--- config.mk ---
export PLATFORM = asap7
export DESIGN_NAME = dut_stream_sequencer
export DESIGN_NICKNAME = d
export VERILOG_FILES = /design/src/rtl/dut_stream_sequencer.sv
export SDC_FILE = /design/constraint.sdc
export NUM_CORES = 1
export LEC_CHECK = 0
export BUFFER_PORTS_ARGS = -buffer_cell BUFx2_ASAP7_75t_R
export CAP_MARGIN = 20
export CORE_MARGIN = 0.5
export CORE_UTILIZATION = 40
export CORNER = TC
export CTS_CLUSTER_DIAMETER = 8
export DETAILED_ROUTE_END_ITERATION = 10
export PLACE_DENSITY_LB_ADDON = 0.12
export SETUP_SLACK_MARGIN = 15.0
export SYNTH_ARGS = -nofsm -noshare
export SYNTH_HDL_FRONTEND = slang
export SYNTH_SLANG_ARGS = --single-unit
--- constraint.sdc ---
# times in ps, capacitances in fF
create_clock -name crypto_clk -period 840 [get_ports crypto_clk]
set_input_delay 84 -clock crypto_clk [delete_from_list [all_inputs] [get_ports crypto_clk]]
set_output_delay 84 -clock crypto_clk [all_outputs]
set_load 2 [all_outputs]
--- src/rtl/dut_stream_sequencer.sv ---
`default_nettype none
// ============================================================================
// Module   : dut_stream_sequencer
// Purpose  : Runs one sampler job in the crypto_clk domain. It streams
//            nwords host words to the DUT over VALID/READY, then collects
//            nbeats packed output beats into the host sample buffer.
//            It reports busy, a one-cycle done pulse and a completion status.
// Options  : SEQ_TIMEOUT_EN - when defined, a SEND/RECV stall of pTIMEOUT
//            cycles ends the job with status 10.
// Revision : 1.0 - initial release
// ============================================================================
module dut_stream_sequencer #(
    parameter int pW        = 64,
    parameter int pOUTPUT_W = 4,
    parameter int pCOEFF_W  = 23,
    parameter int pCNT_W    = 8,
    parameter int pTIMEOUT  = 1024
) (
    input  logic                          crypto_clk,
    input  logic                          reset_i,
    input  logic                          i_start,
    input  logic                          i_abort,
    input  logic [pCNT_W-1:0]             i_nwords,
    input  logic [pCNT_W-1:0]             i_nbeats,
    output logic [pCNT_W-1:0]             o_word_idx,
    input  logic [pW-1:0]                 i_word,
    output logic                          o_dut_valid,
    input  logic                          i_dut_ready,
    output logic [pW-1:0]                 o_dut_data,
    input  logic                          i_dut_valid,
    output logic                          o_dut_ready,
    input  logic [pOUTPUT_W*pCOEFF_W-1:0] i_dut_samples,
    output logic                          o_smp_we,
    output logic [pCNT_W-1:0]             o_smp_idx,
    output logic [pOUTPUT_W*pCOEFF_W-1:0] o_smp_data,
    output logic                          o_busy,
    output logic                          o_done,
    output logic [1:0]                    o_status
);

    localparam int         c_smp_w        = pOUTPUT_W * pCOEFF_W;
    localparam logic [1:0] c_stat_ok      = 2'b00;
    localparam logic [1:0] c_stat_abort   = 2'b01;
    localparam logic [1:0] c_stat_timeout = 2'b10;
    localparam logic [1:0] c_stat_reject  = 2'b11;

    typedef enum logic [2:0] {
        S_IDLE = 3'd0,
        S_LOAD = 3'd1,
        S_SEND = 3'd2,
        S_RECV = 3'd3,
        S_DONE = 3'd4
    } state_t;

    state_t              r_state;
    logic [pCNT_W-1:0]   r_nwords;
    logic [pCNT_W-1:0]   r_nbeats;
    logic [pCNT_W-1:0]   r_word_cnt;
    logic [pCNT_W-1:0]   r_beat_cnt;
    logic                r_dut_valid;
    logic                r_dut_ready;
    logic [pW-1:0]       r_dut_data;
    logic                r_smp_we;
    logic [pCNT_W-1:0]   r_smp_idx;
    logic [c_smp_w-1:0]  r_smp_data;
    logic                r_busy;
    logic                r_done;
    logic [1:0]          r_status;

    // Abort is honoured only while a job is actually moving data.
    logic w_abort;
    assign w_abort = i_abort && ((r_state == S_LOAD) || (r_state == S_SEND) || (r_state == S_RECV));

    // A stall cycle is a SEND/RECV cycle in which the relevant handshake did not happen.
    logic w_stall;
    assign w_stall = ((r_state == S_SEND) && !i_dut_ready) || ((r_state == S_RECV) && !i_dut_valid);

    logic w_stall_hit;
`ifdef SEQ_TIMEOUT_EN
    localparam int c_stall_w = $clog2(pTIMEOUT + 1);
    logic [c_stall_w-1:0] r_stall;

    assign w_stall_hit = w_stall && (r_stall == c_stall_w'(pTIMEOUT - 1));

    // Stall counter: runs on stall cycles, restarts on any handshake or state change.
    always_ff @(posedge crypto_clk) begin
        if (reset_i || !w_stall) begin
            r_stall <= '0;
        end else begin
            r_stall <= r_stall + c_stall_w'(1);
        end
    end
`else
    logic w_unused_timeout;
    assign w_unused_timeout = (pTIMEOUT > 0) && w_stall;
    assign w_stall_hit      = 1'b0;
`endif

    // Job sequencer: state, counters and all registered outputs.
    always_ff @(posedge crypto_clk) begin
        if (reset_i) begin
            r_state     <= S_IDLE;
            r_nwords    <= '0;
            r_nbeats    <= '0;
            r_word_cnt  <= '0;
            r_beat_cnt  <= '0;
            r_dut_valid <= 1'b0;
            r_dut_ready <= 1'b0;
            r_dut_data  <= '0;
            r_smp_we    <= 1'b0;
            r_smp_idx   <= '0;
            r_smp_data  <= '0;
            r_busy      <= 1'b0;
            r_done      <= 1'b0;
            r_status    <= c_stat_ok;
        end else begin
            r_done   <= 1'b0;
            r_smp_we <= 1'b0;
            if (w_abort || w_stall_hit) begin
                // Abort wins over a handshake landing on the same edge.
                r_dut_valid <= 1'b0;
                r_dut_ready <= 1'b0;
                r_status    <= w_abort ? c_stat_abort : c_stat_timeout;
                r_done      <= 1'b1;
                r_state     <= S_DONE;
            end else begin
                case (r_state)
                    S_IDLE: begin
                        if (i_start) begin
                            if (i_nwords != '0) begin
                                r_nwords   <= i_nwords;
                                r_nbeats   <= i_nbeats;
                                r_word_cnt <= '0;
                                r_beat_cnt <= '0;
                                r_status   <= c_stat_ok;
                                r_busy     <= 1'b1;
                                r_state    <= S_LOAD;
                            end else begin
                                r_status <= c_stat_reject;
                                r_done   <= 1'b1;
                            end
                        end
                    end
                    S_LOAD: begin
                        r_dut_data  <= i_word;
                        r_dut_valid <= 1'b1;
                        r_state     <= S_SEND;
                    end
                    S_SEND: begin
                        if (i_dut_ready) begin
                            r_dut_valid <= 1'b0;
                            r_word_cnt  <= r_word_cnt + pCNT_W'(1);
                            if (r_word_cnt == r_nwords - pCNT_W'(1)) begin
                                if (r_nbeats == '0) begin
                                    r_done  <= 1'b1;
                                    r_state <= S_DONE;
                                end else begin
                                    r_dut_ready <= 1'b1;
                                    r_state     <= S_RECV;
                                end
                            end else begin
                                r_state <= S_LOAD;
                            end
                        end
                    end
                    S_RECV: begin
                        if (i_dut_valid) begin
                            r_smp_we   <= 1'b1;
                            r_smp_idx  <= r_beat_cnt;
                            r_smp_data <= i_dut_samples;
                            r_beat_cnt <= r_beat_cnt + pCNT_W'(1);
                            if (r_beat_cnt == r_nbeats - pCNT_W'(1)) begin
                                r_dut_ready <= 1'b0;
                                r_done      <= 1'b1;
                                r_state     <= S_DONE;
                            end
                        end
                    end
                    S_DONE: begin
                        r_busy  <= 1'b0;
                        r_state <= S_IDLE;
                    end
                    default: begin
                        r_state <= S_IDLE;
                    end
                endcase
            end
        end
    end

    assign o_word_idx  = r_word_cnt;
    assign o_dut_valid = r_dut_valid;
    assign o_dut_data  = r_dut_data;
    assign o_dut_ready = r_dut_ready;
    assign o_smp_we    = r_smp_we;
    assign o_smp_idx   = r_smp_idx;
    assign o_smp_data  = r_smp_data;
    assign o_busy      = r_busy;
    assign o_done      = r_done;
    assign o_status    = r_status;

endmodule
`default_nettype wire

[Word-level counts from Yosys, hierarchy flattened]
Index checks and enable logic that the tools add are counted.
Cells by class
  muxes and demuxes: 40
  eq/ne operators: 18
  bitwise gates (word level): 2
  reduce and logical (&&, ||, !) cells: 26
  add/sub/neg operators: 4
Operator list (count)
  two-way mux 8 bit: 4
  case mux 8 bit (2 select lines): 2
  two-way mux 3 bit: 8
  AND reduction 5 bit: 4
  two-way mux 1 bit: 17
  adder 8 x 1 -> 8 bit, second input constant: 2
  equality test 8 bit: 2
  subtractor 8 x 1 -> 8 bit, second input constant: 2
  nonzero test 2 bit: 7
  inequality test 3 bit, second input constant: 4
  case mux 3 bit (4 select lines): 1
  inequality test 2 bit, second input constant: 5
  logical NOT 8 bit: 1
  two-way mux 2 bit: 4
  AND reduction 4 bit: 2
  nonzero test 8 bit: 1
  equality test 3 x 2 -> 1 bit, second input constant: 2
  case mux 1 bit (2 select lines): 3
  AND reduction 2 bit: 3
  AND reduction 6 bit: 1
  inequality test 2 x 1 -> 1 bit, second input constant: 2
  equality test 3 x 1 -> 1 bit, second input constant: 1
  equality test 3 bit, second input constant: 1
  logical NOT 3 bit: 1
  other kinds (8): 10
Word-level totals
  flip-flop bits (word level): 206
  bits of input ports: 178
  output and inout port bits: 179

[Logic depth before layout (Yosys ltp)]
Gate-level depths: netlist of the first run.
  word-level depth: 6
  gate-level depth with buffers: 9

[Least setup slack after synthesis of the first run]
OpenSTA, ideal clock, no wires.
  path type: flip-flop to flip-flop
  start: register r_nwords[0]
  end: register r_dut_ready (netlist: o_dut_ready)
  path slack: 521.4 ps
  stages on the path, launching flop included: 8
  data arrival time: 298.4 ps
  required time: 819.8 ps
  cell sequence: DFFHQNx1 > AND4x1 > AND2x2 > XNOR2x2 > OR4x1 > OR5x1 > OAI21x1 > OA211x2
Between the ends
  word-level cells in the longest chain between the ends: 4
Ends and longest elaborated chain
  start: declaration: RTL line 56  | logic [pCNT_W-1:0] r_nwords;
  start signal: assignment: RTL line 131  | r_nwords <= i_nwords;
  subtractor 8 x 1 -> 8 bit: RTL line 153  | if (r_word_cnt == r_nwords - pCNT_W'(1)) begin
  equality test 8 bit: RTL line 153
  inequality test 2 x 1 -> 1 bit (no line)
  AND reduction 6 bit (no line)
  end signal: assignment: RTL line 122  | r_dut_ready <= 1'b0;
  end signal: assignment: RTL line 158  | r_dut_ready <= 1'b1;
  end signal: assignment: RTL line 173  | r_dut_ready <= 1'b0;
  end: declaration: RTL line 61  | logic r_dut_ready;
No other way between the ends.
A chain may end at the register's enable or synchronous reset.

[Worst setup path after layout of the first run]
  start: register r_state[1]
  end: register r_smp_data[61] (netlist: o_smp_data[61])
Between the ends
  word-level cells in the longest chain between the ends: 6
  elaborated cells on any way between the ends: 8
  those cells by class: 3 x eq/ne; 1 x bitwise; 4 x reduce/logical
Ends and longest elaborated chain
  start: declaration: RTL line 55  | state_t r_state;
  start signal: assignment: RTL line 102  | r_state <= S_IDLE;
  start signal: assignment: RTL line 125  | r_state <= S_DONE;
  start signal: assignment: RTL line 137  | r_state <= S_LOAD;
  equality test 3 x 1 -> 1 bit or equality test 3 x 2 -> 1 bit (tied branches): RTL line 72  | assign w_abort = i_abort && ((r_state == S_LOAD) || (r_state == S_SEND) || (r_state == S_RECV));
  logical OR 1 bit (2 in a row): RTL line 72
  logical AND 1 bit: RTL line 72
  NOT 1 bit (no line)
  AND reduction 3 bit (no line) (*)
  end signal: assignment: RTL line 170  | r_smp_data <= i_dut_samples;
  end: declaration: RTL line 65  | logic [c_smp_w-1:0] r_smp_data;
Mark *: on every way between the ends. The rest lies on a longest branch, timed or not.

==> results of run 1 <==
==> registers in the layout, summed over array words and instances (netlist names) <==
name,count
r_beat_cnt,8
o_busy,1
o_dut_data,64
o_done,1
o_smp_data,92
o_dut_ready,1
o_word_idx,8
r_nwords,8
r_state,3
o_status,2
o_smp_idx,8
o_dut_valid,1
r_nbeats,8
o_smp_we,1
==> cells in the mapped netlist (8+ instances only) <==
master,number
OA211x2,184
AO21x1,23
OAI21x1,8
BUFx3,11
INVx1,192
NOR2x1,14
AND4x1,8
DFFHQNx1,206
AND3x1,15
OA21x2,15
OR4x1,11
AND2x2,8
BUFx2,54
XNOR2x2,14
AOI21x1,12
NAND2x1,99
OR3x1,12
OR2x2,94
==> kinds of logic after synthesis <==
logic type                synth area share (%)
DFF                                      45.90
buffers and inverters                    10.63
and+or+nand+nor                          18.91
xor gates and xnor gates                 2.596
AOI/OAI and AO/OA                        21.97
==> metal layers <==
metal	GRT usage (%)	wire length, um	vias up
M1	-	-	3951
M2	22.72	1173	4978
M3	15.33	1158	641
M4	4.173	373	203
M5	3.783	196	0
M6	0	0	0
M7	0	0	-
==> area by class of cell <==
| type | count | area share (%) |
|---|---|---|
| multi-input combinational | 543 | 34.95 |
| inverter | 195 | 5.285 |
| clock buffer | 44 | 3.933 |
| sequential | 206 | 36.91 |
| tap | 132 | 2.365 |
| timing repair buffer | 362 | 16.55 |
==> worst register-to-register path, delay by kind of cell (launching register included) <==
kind | cells | stage delay (ps)
buf+inv | 3 | 143
compound gates | 2 | 122
flops | 1 | 96
simple gates | 1 | 74
==> worst paths after layout <==
path,start,end,slack [ps],cells after the start
setup / recovery,r_state[1],o_smp_data[61],389,6
setup reg to reg,r_state[1],o_smp_data[61],389,6
hold / removal,i_word[3],o_dut_data[3],17,2
hold reg to reg,o_dut_valid,o_dut_valid,69,2
==> report_power, final <==
group	total [uW]	switching (uW)	internal, uW
logic	257	125	132
registers	390	31.0	359
clock network	243	103	140
==> per-stage QoR <==
stage | utilization (%) | area [um2] | power, uW
final | 50.64 | 162.8 | 890.3
after global routing | 50.64 | 162.8 | 917.9
after CTS | 50.50 | 162.3 | 894.8
after detailed placement | 48.51 | 155.9 | 655.6
after global placement | 48.51 | 155.9 | 655.3
after floorplan | - | 130.9 | 600.5
==> flow_summary.ini, run 1 <==
[global_route]
gr-usage-all-layers_pct = 9.254
overflow = 0
grt_max_degree = 113
grt_pass1_vias = 9075
grt_pass1_wl_um = 4438

[cts]
cts.repair.resized = 0
postCtsSetupBuffers = 0
cts_buffers = 26
postCtsHoldBufs = 0
path_clk_slew_ps = 16
htreeDepth = 1
cts.path.max_buffers = 3
cts.sinks = 206
clock-root-buffer = BUFx4
cts_tree = built
clkLatencyLatePin_ps = 99

[floorplanning]
die_w_um = 19.09
start_util_pct = 40.72
rows = 66
core_area_um2 = 321.4
die_area_um2 = 364.3
fp.dieH_um = 19.09
top_level_ports = 357

[yosys]
ys_seq_area_share_pct = 45.90
synthFlopType = DFFHQNx1
synth_cells = 1012
synth_seq_cells = 206
synth_area_per_cell_um2 = 0.1293
synth_nets = 1190
synth_warnings = 1
synth.distinct_cells = 35
yosysTopAreaCellShare_pct = 45.90
synth_area_um2 = 130.9
yosys.area.top_type = DFFHQNx1
async_flop_share_pct = 0
synthTopCellsByArea = DFFHQNx1 46%, OA211x2 16%, NAND2x1 6.6%

[placed_design]
io_buffers = 356
placed_cells = 1437
hpwl_um = 2003
dp_slack_ps = 396.7
place.gp.congestion = 0.5733

[timing]
fin_crit_ps = 451.5
rsz0062_at_grt = no
timing.hold.ws_ps = 16.63
hold_viol_final = 0
min_period_over_period_pct = 53.74
max_freq_mhz = 2215
relSlewSlack_pct = 26.61
finalSetupTns_ps = 0
final.setup_skew_ps = 7.793
finalSetupViolCount = 0
fin_ws_ps = 388.5
tightestPinTransition_ps = 234.9
slew_violations = 0

[finish]
final_common_cell = BUFx2
finalNetCount = 1512
nFillCells = 1741
drive_gt1_share_pct = 54.59
multi_input_area_um2 = 56.89
area_growth_pct = 24.37
diodes = 0
register_area_um2 = 60.07
instances_no_fill = 1482
final_cell_mix = 368 x BUFx2, 206 x DFFHQNx1, 191 x INVx1

[setup_path]
crit_slowest_cell = DFFHQNx1
critPathMaxStageDelay_ps = 96
endpoint_kind = register
crit_path_cell_trace = INVx2, OA211x2, INVx2, AND2x2, BUFx3, OA211x2
crit_buf_inv = 3
cp_data_arrival_time_ps = 533
crit_type = reg2reg
critPathTopFamily = buffers and inverters
critPathMaxFanout = 63
worstPathRequired_ps = 922
critPathLaunchType = register

[power]
peakVddDrop_uv = 1193
leakage_uw = 0.1645
powerDensity_mw_per_mm2 = 5470

[detailed_routing]
num_vias = 9773
drtAntennaViolNets = 0
drt-vias-per-instance = 6.594
wl_per_cell_um = 1.959
drtIter0Drc = 295
wl_um = 2903
drc_errors = 0
dr.pass1.iters = 4

[outcome]
outcome = completed

[job]
drv_cap = 0

[min_path]
hold_class = in2reg
Note: power is estimated with default switching activity, not from simulation.
==> run 2: changes to the inputs <==
==> constraint.sdc (replaced) <==
# times in ps, capacitances in fF
create_clock -name crypto_clk -period 410 [get_ports crypto_clk]
set_input_delay 41 -clock crypto_clk [delete_from_list [all_inputs] [get_ports crypto_clk]]
set_output_delay 41 -clock crypto_clk [all_outputs]
set_load 2 [all_outputs]
==> run 2 against run 1 <==
Compared with the run above: worst setup slack worse by 340 ps; sequential power up 110%; fmax up 24%; non-clock buffer count up 292; clock skew down 0.47 ps; worst hold slack worse by 9.2 ps; sequential share of layout area down 4.4 points; wire length up 8.6%; cell count up 20%; critical endpoint is now o_smp_data[57].
==> flow_summary.ini, run 2 (synthesis gave the netlist of run 1 again) <==
[finish]
drive_gt1_share_pct = 62.71
nFillCells = 1613
diodes = 0
final_cell_mix = 651 x BUFx2, 206 x DFFHQNx1, 191 x INVx1
register_area_um2 = 60.07
largest_register_ffs = 92
final_common_cell = BUFx2
finalNetCount = 1805
area_growth_pct = 41.04
multi_input_area_um2 = 56.89
stdcell_area_um2 = 184.6

[setup_path]
reg2reg_slack_ps = 45
cp_data_arrival_time_ps = 453
critPathMaxFanout = 42
r2r_cells = 7
crit_path_start = r_state[1]
worstPathRequired_ps = 498
crit_type = reg2reg
critPathLaunchType = register
endpoint_kind = register
r2r-start = r_state[1]
reg2reg_to = o_smp_data[57]
endpoint = o_smp_data[57]

[floorplanning]
die_w_um = 19.09
top_level_ports = 357
start_util_pct = 40.72
rows = 66
die_area_um2 = 364.3
core_area_um2 = 321.4
fp.dieH_um = 19.09

[global_route]
grt_busiest_layer = M2
grt_pass1_vias = 10190
grtUsagem3_pct = 18.33
gr-usage-all-layers_pct = 10.03
overflow = 0
m2_usage_pct = 23.96
grt_max_degree = 155
use_m4_pct = 3.893
grt_pass1_wl_um = 4878

[cts]
path_clk_slew_ps = 15
clkLatencyLatePin_ps = 99
cts.path.max_buffers = 3
cts.sinks = 206
postCtsSetupBuffers = 0
clock-root-buffer = BUFx4
cts_tree = built
cts_buffers = 27
htreeDepth = 1

[placed_design]
io_buffers = 356
placed_cell_area_um2 = 156.6
hpwl_um = 2020
place.gp.congestion = 0.5495

[timing]
relSlewSlack_pct = 39.24
min_period_over_period_pct = 88.94
tightestPinTransition_ps = 194.4
fin_crit_ps = 364.6
finalSetupViolCount = 0
max_freq_mhz = 2742
finalSetupTns_ps = 0
hold_viol_final = 0
rsz0062_at_grt = no
slew_violations = 0
final.setup_skew_ps = 7.327

[detailed_routing]
drc_errors = 0
drtAntennaViolNets = 0
drtIter0Drc = 274
wl_um = 3154
drt-vias-per-instance = 6.285
dr.pass1.iters = 3
num_vias = 11160
wl_per_cell_um = 1.776

[power]
powerDensity_mw_per_mm2 = 10220
peakVddDrop_uv = 2696
leakage_uw = 0.1851

[min_path]
hold_class = in2reg

[outcome]
outcome = completed

[job]
drv_cap = 0
==> run 2: changes by cell type in the layout (fill, tap and decap cells not counted), sizes merged <==
| cell | delta |
|---|---|
| BUF | +292 |
| INV | +2 |
==> run 2: repair_timing <==
| item | 4_1_cts | 5_1_grt |
|---|---|---|
| hold endpoints to repair | 186 | 29 |
| hold buffers | 259 | 29 |
| gates resized for setup | 0 | 0 |
==> run 2: layout make-up <==
cell class              count  share of cell area (%)
flip-flops and latches    206                   32.54
well taps                 132                   2.085
repair buffers            654                   26.32
inverters                 195                   4.660
multi-input cells         543                   30.82
clock buffers              44                   3.491
clock inverters             2                 0.07899
==> run 2: per-stage QoR <==
step	total power, uW	hold slack, ps	instances	worst slack, ps	utilization (%)
2_1_floorplan	1230	49.83	1012	91.38	-
3_3_place_gp	1341	67.94	1441	57.60	48.71
3_5_place_dp	1341	67.21	1441	53.18	48.71
4_1_cts	1883	2.001	1746	54.64	56.64
5_1_grt	1948	-0.07180	1776	36.32	57.43
6_report	1886	7.464	1776	45.36	57.43
==> run 2: routing by layer <==
layer | vias to the layer above | share of wire (%) | wire length, um
M4 | 208 | 13 | 397
M2 | 5684 | 38 | 1196
M1 | 4537 | - | -
M7 | - | 0 | 0
M3 | 731 | 44 | 1402
M6 | 0 | 0 | 0
M5 | 2 | 5.0 | 157
==> run 2: how the worst min path moves through the flow <==
stage | endpoint | startpoint | cells past startpoint | slack [ps]
floorplan | r_state[2] | i_abort | 2 | 50
global placement | o_dut_valid | o_dut_valid | 2 | 68
detailed placement | o_dut_valid | o_dut_valid | 2 | 67
CTS | o_done | i_dut_ready | 4 | 2
global route | o_dut_data[43] | i_word[43] | 4 | -0.07
finish | o_status[1] | i_start | 3 | 7
==> run 2: report_power, final <==
group,switching [uW],total [uW],internal [uW]
Combinational,271,580,308
Clock,217,506,290
Sequential,64.7,800,735
Total,552,1890,1330
==> run 2: critical path: stages (launching register included) <==
cell	delay [ps]
DFFHQNx1	96
INVx2	30
OA211x2	43
INVx2	24
NAND2x1	17
BUFx3	49
OR2x2	41
OA211x2	35
==> run 3: changes to the inputs <==
--- a/config.mk
+++ b/config.mk
@@ -7,8 +7,10 @@
 export LEC_CHECK = 0
 export BUFFER_PORTS_ARGS = -buffer_cell BUFx2_ASAP7_75t_R
 export CAP_MARGIN = 20
+export CELL_PAD_IN_SITES_DETAIL_PLACEMENT = 0
+export CELL_PAD_IN_SITES_GLOBAL_PLACEMENT = 1
 export CORE_MARGIN = 0.5
-export CORE_UTILIZATION = 40
+export CORE_UTILIZATION = 35
 export CORNER = TC
 export CTS_CLUSTER_DIAMETER = 8
 export DETAILED_ROUTE_END_ITERATION = 10
==> run 3 against run 2 <==
Compared with the run above: global-route usage decreased by 0.94 points; wire length increased by 1.5%; critical path type unchanged; die area increased by 14%; core utilization decreased by 7.7 points; final area decreased by 0.44%; power increased by 0.72%; clock power increased by 4%; first-iteration DRC count decreased by 27%; combinational power decreased by 0.9%.
==> flow_summary.ini, run 3 (synthesis gave the netlist of run 1 again) <==
[finish]
area_growth_pct = 40.42
nFillCells = 1967
largest_register_ffs = 92
diodes = 0
register_area_um2 = 60.07
drive_gt1_share_pct = 62.37
final_common_cell = BUFx2
instances_no_fill = 1771
multi_input_area_um2 = 56.89
final_cell_mix = 632 x BUFx2, 206 x DFFHQNx1, 191 x INVx1
fin_util_pct = 49.73
finalNetCount = 1788

[placed_design]
hpwl_um = 2141
io_buffers = 356
place.gp.congestion = 0.5601
placed_cells = 1457

[timing]
tightestPinTransition_ps = 288.8
rsz0062_at_grt = no
finalSetupViolCount = 0
slew_violations = 0
fin_crit_ps = 369.3
finalSetupTns_ps = 0
relSlewSlack_pct = 9.736
max_freq_mhz = 2708
min_period_over_period_pct = 90.07
hold_viol_final = 0
timing.hold.ws_ps = 5.102
final.setup_skew_ps = 6.724

[power]
powerDensity_mw_per_mm2 = 10340
leakage_uw = 0.1847
peakVddDrop_uv = 2470

[setup_path]
crit_type = reg2reg
r2r-start = r_state[1]
r2r_cells = 6
reg2reg_to = o_smp_data[83]
crit_path_start = r_state[1]
critPathLaunchType = register
worstPathRequired_ps = 492
endpoint = o_smp_data[83]
cp_data_arrival_time_ps = 451
endpoint_kind = register
critPathMaxFanout = 100
reg2reg_slack_ps = 41

[detailed_routing]
drtIter0Drc = 201
drtAntennaViolNets = 0
dr.pass1.iters = 4
drt-vias-per-instance = 6.226
wl_per_cell_um = 1.807
num_vias = 11030
drc_errors = 0
wl_um = 3201

[floorplanning]
start_util_pct = 35.41
die_w_um = 20.34
core_area_um2 = 369.6
rows = 71
die_area_um2 = 413.6
top_level_ports = 357
fp.dieH_um = 20.34

[cts]
postCtsSetupBuffers = 0
cts.repair.resized = 0
clock-root-buffer = BUFx4
path_clk_slew_ps = 16
clkLatencyLatePin_ps = 99
cts_tree = built
htreeDepth = 1
cts_buffers = 27
cts.sinks = 206
cts.path.max_buffers = 3

[global_route]
grt_max_degree = 139
overflow = 0
gr-usage-all-layers_pct = 9.091
grt_pass1_vias = 10520
grt_pass1_wl_um = 4977

[job]
drv_cap = 0

[min_path]
hold_class = in2reg

[outcome]
outcome = completed
==> run 3: cell types whose count changed in the layout (fill, tap and decap cells not counted) <==
cell / change
BUFx6f: +4
INVx3: -1
BUFx4f: +1
BUFx10: -3
BUFx2: -19
BUFx3: +3
==> run 3: layout make-up <==
| type | count | share of cell area (%) |
|---|---|---|
| clock buffers | 47 | 3.705 |
| clock inverters | 1 | 0.03967 |
| inverters | 195 | 4.681 |
| multi-input cells | 543 | 30.96 |
| flip-flops and latches | 206 | 32.69 |
| well taps | 142 | 2.253 |
| repair buffers | 637 | 25.67 |
==> run 3: worst max-delay path, cell delays in order (launching register included) <==
cell and delay (ps):
DFFHQNx1 96, INVx2 31, OA211x2 44, INVx2 24, AND2x2 26, BUFx10 39
OA211x2 49
==> run 3: routing by layer <==
metal	global-route usage (%)	vias to the layer above	routed length [um]
M5	2.664	0	152
M7	0	-	0
M3	17.17	654	1403
M1	-	4505	-
M4	3.154	204	354
M2	21.67	5663	1291
M6	0	0	0
==> run 3: how the worst min path moves through the flow <==
stage,from,to,cells after the start
CTS,i_word[38],o_dut_data[38],4
floorplan,i_abort,r_state[2],2
global route,i_word[22],o_dut_data[22],4
global placement,o_dut_valid,o_dut_valid,2
detailed placement,o_dut_valid,o_dut_valid,2
finish,i_word[2],o_dut_data[2],4
==> run 3: report_power, final <==
| group | total, uW | switching (uW) | leakage (uW) | internal (uW) |
|---|---|---|---|---|
| combinational | 575 | 270 | 0.130 | 305 |
| clock | 525 | 221 | 0.00896 | 304 |
| sequential | 799 | 64.1 | 0.0455 | 735 |
| total | 1900 | 555 | 0.185 | 1340 |
==> run 3: through the flow <==
step	worst slack [ps]	power (uW)	instance area, um2
3_5_place_dp	54.09	1349	157.5
2_1_floorplan	91.38	1230	130.9
6_report	40.73	1899	183.8
5_1_grt	36.16	1965	183.8
3_3_place_gp	53.67	1350	157.5
4_1_cts	55.94	1911	183.3
==> run 3: timing repair <==
| action | in CTS | in global routing |
|---|---|---|
| endpoints found under the hold margin | 186 | 7 |
| hold buffers | 259 | 7 |
| endpoints found under the setup margin | 0 | 0 |
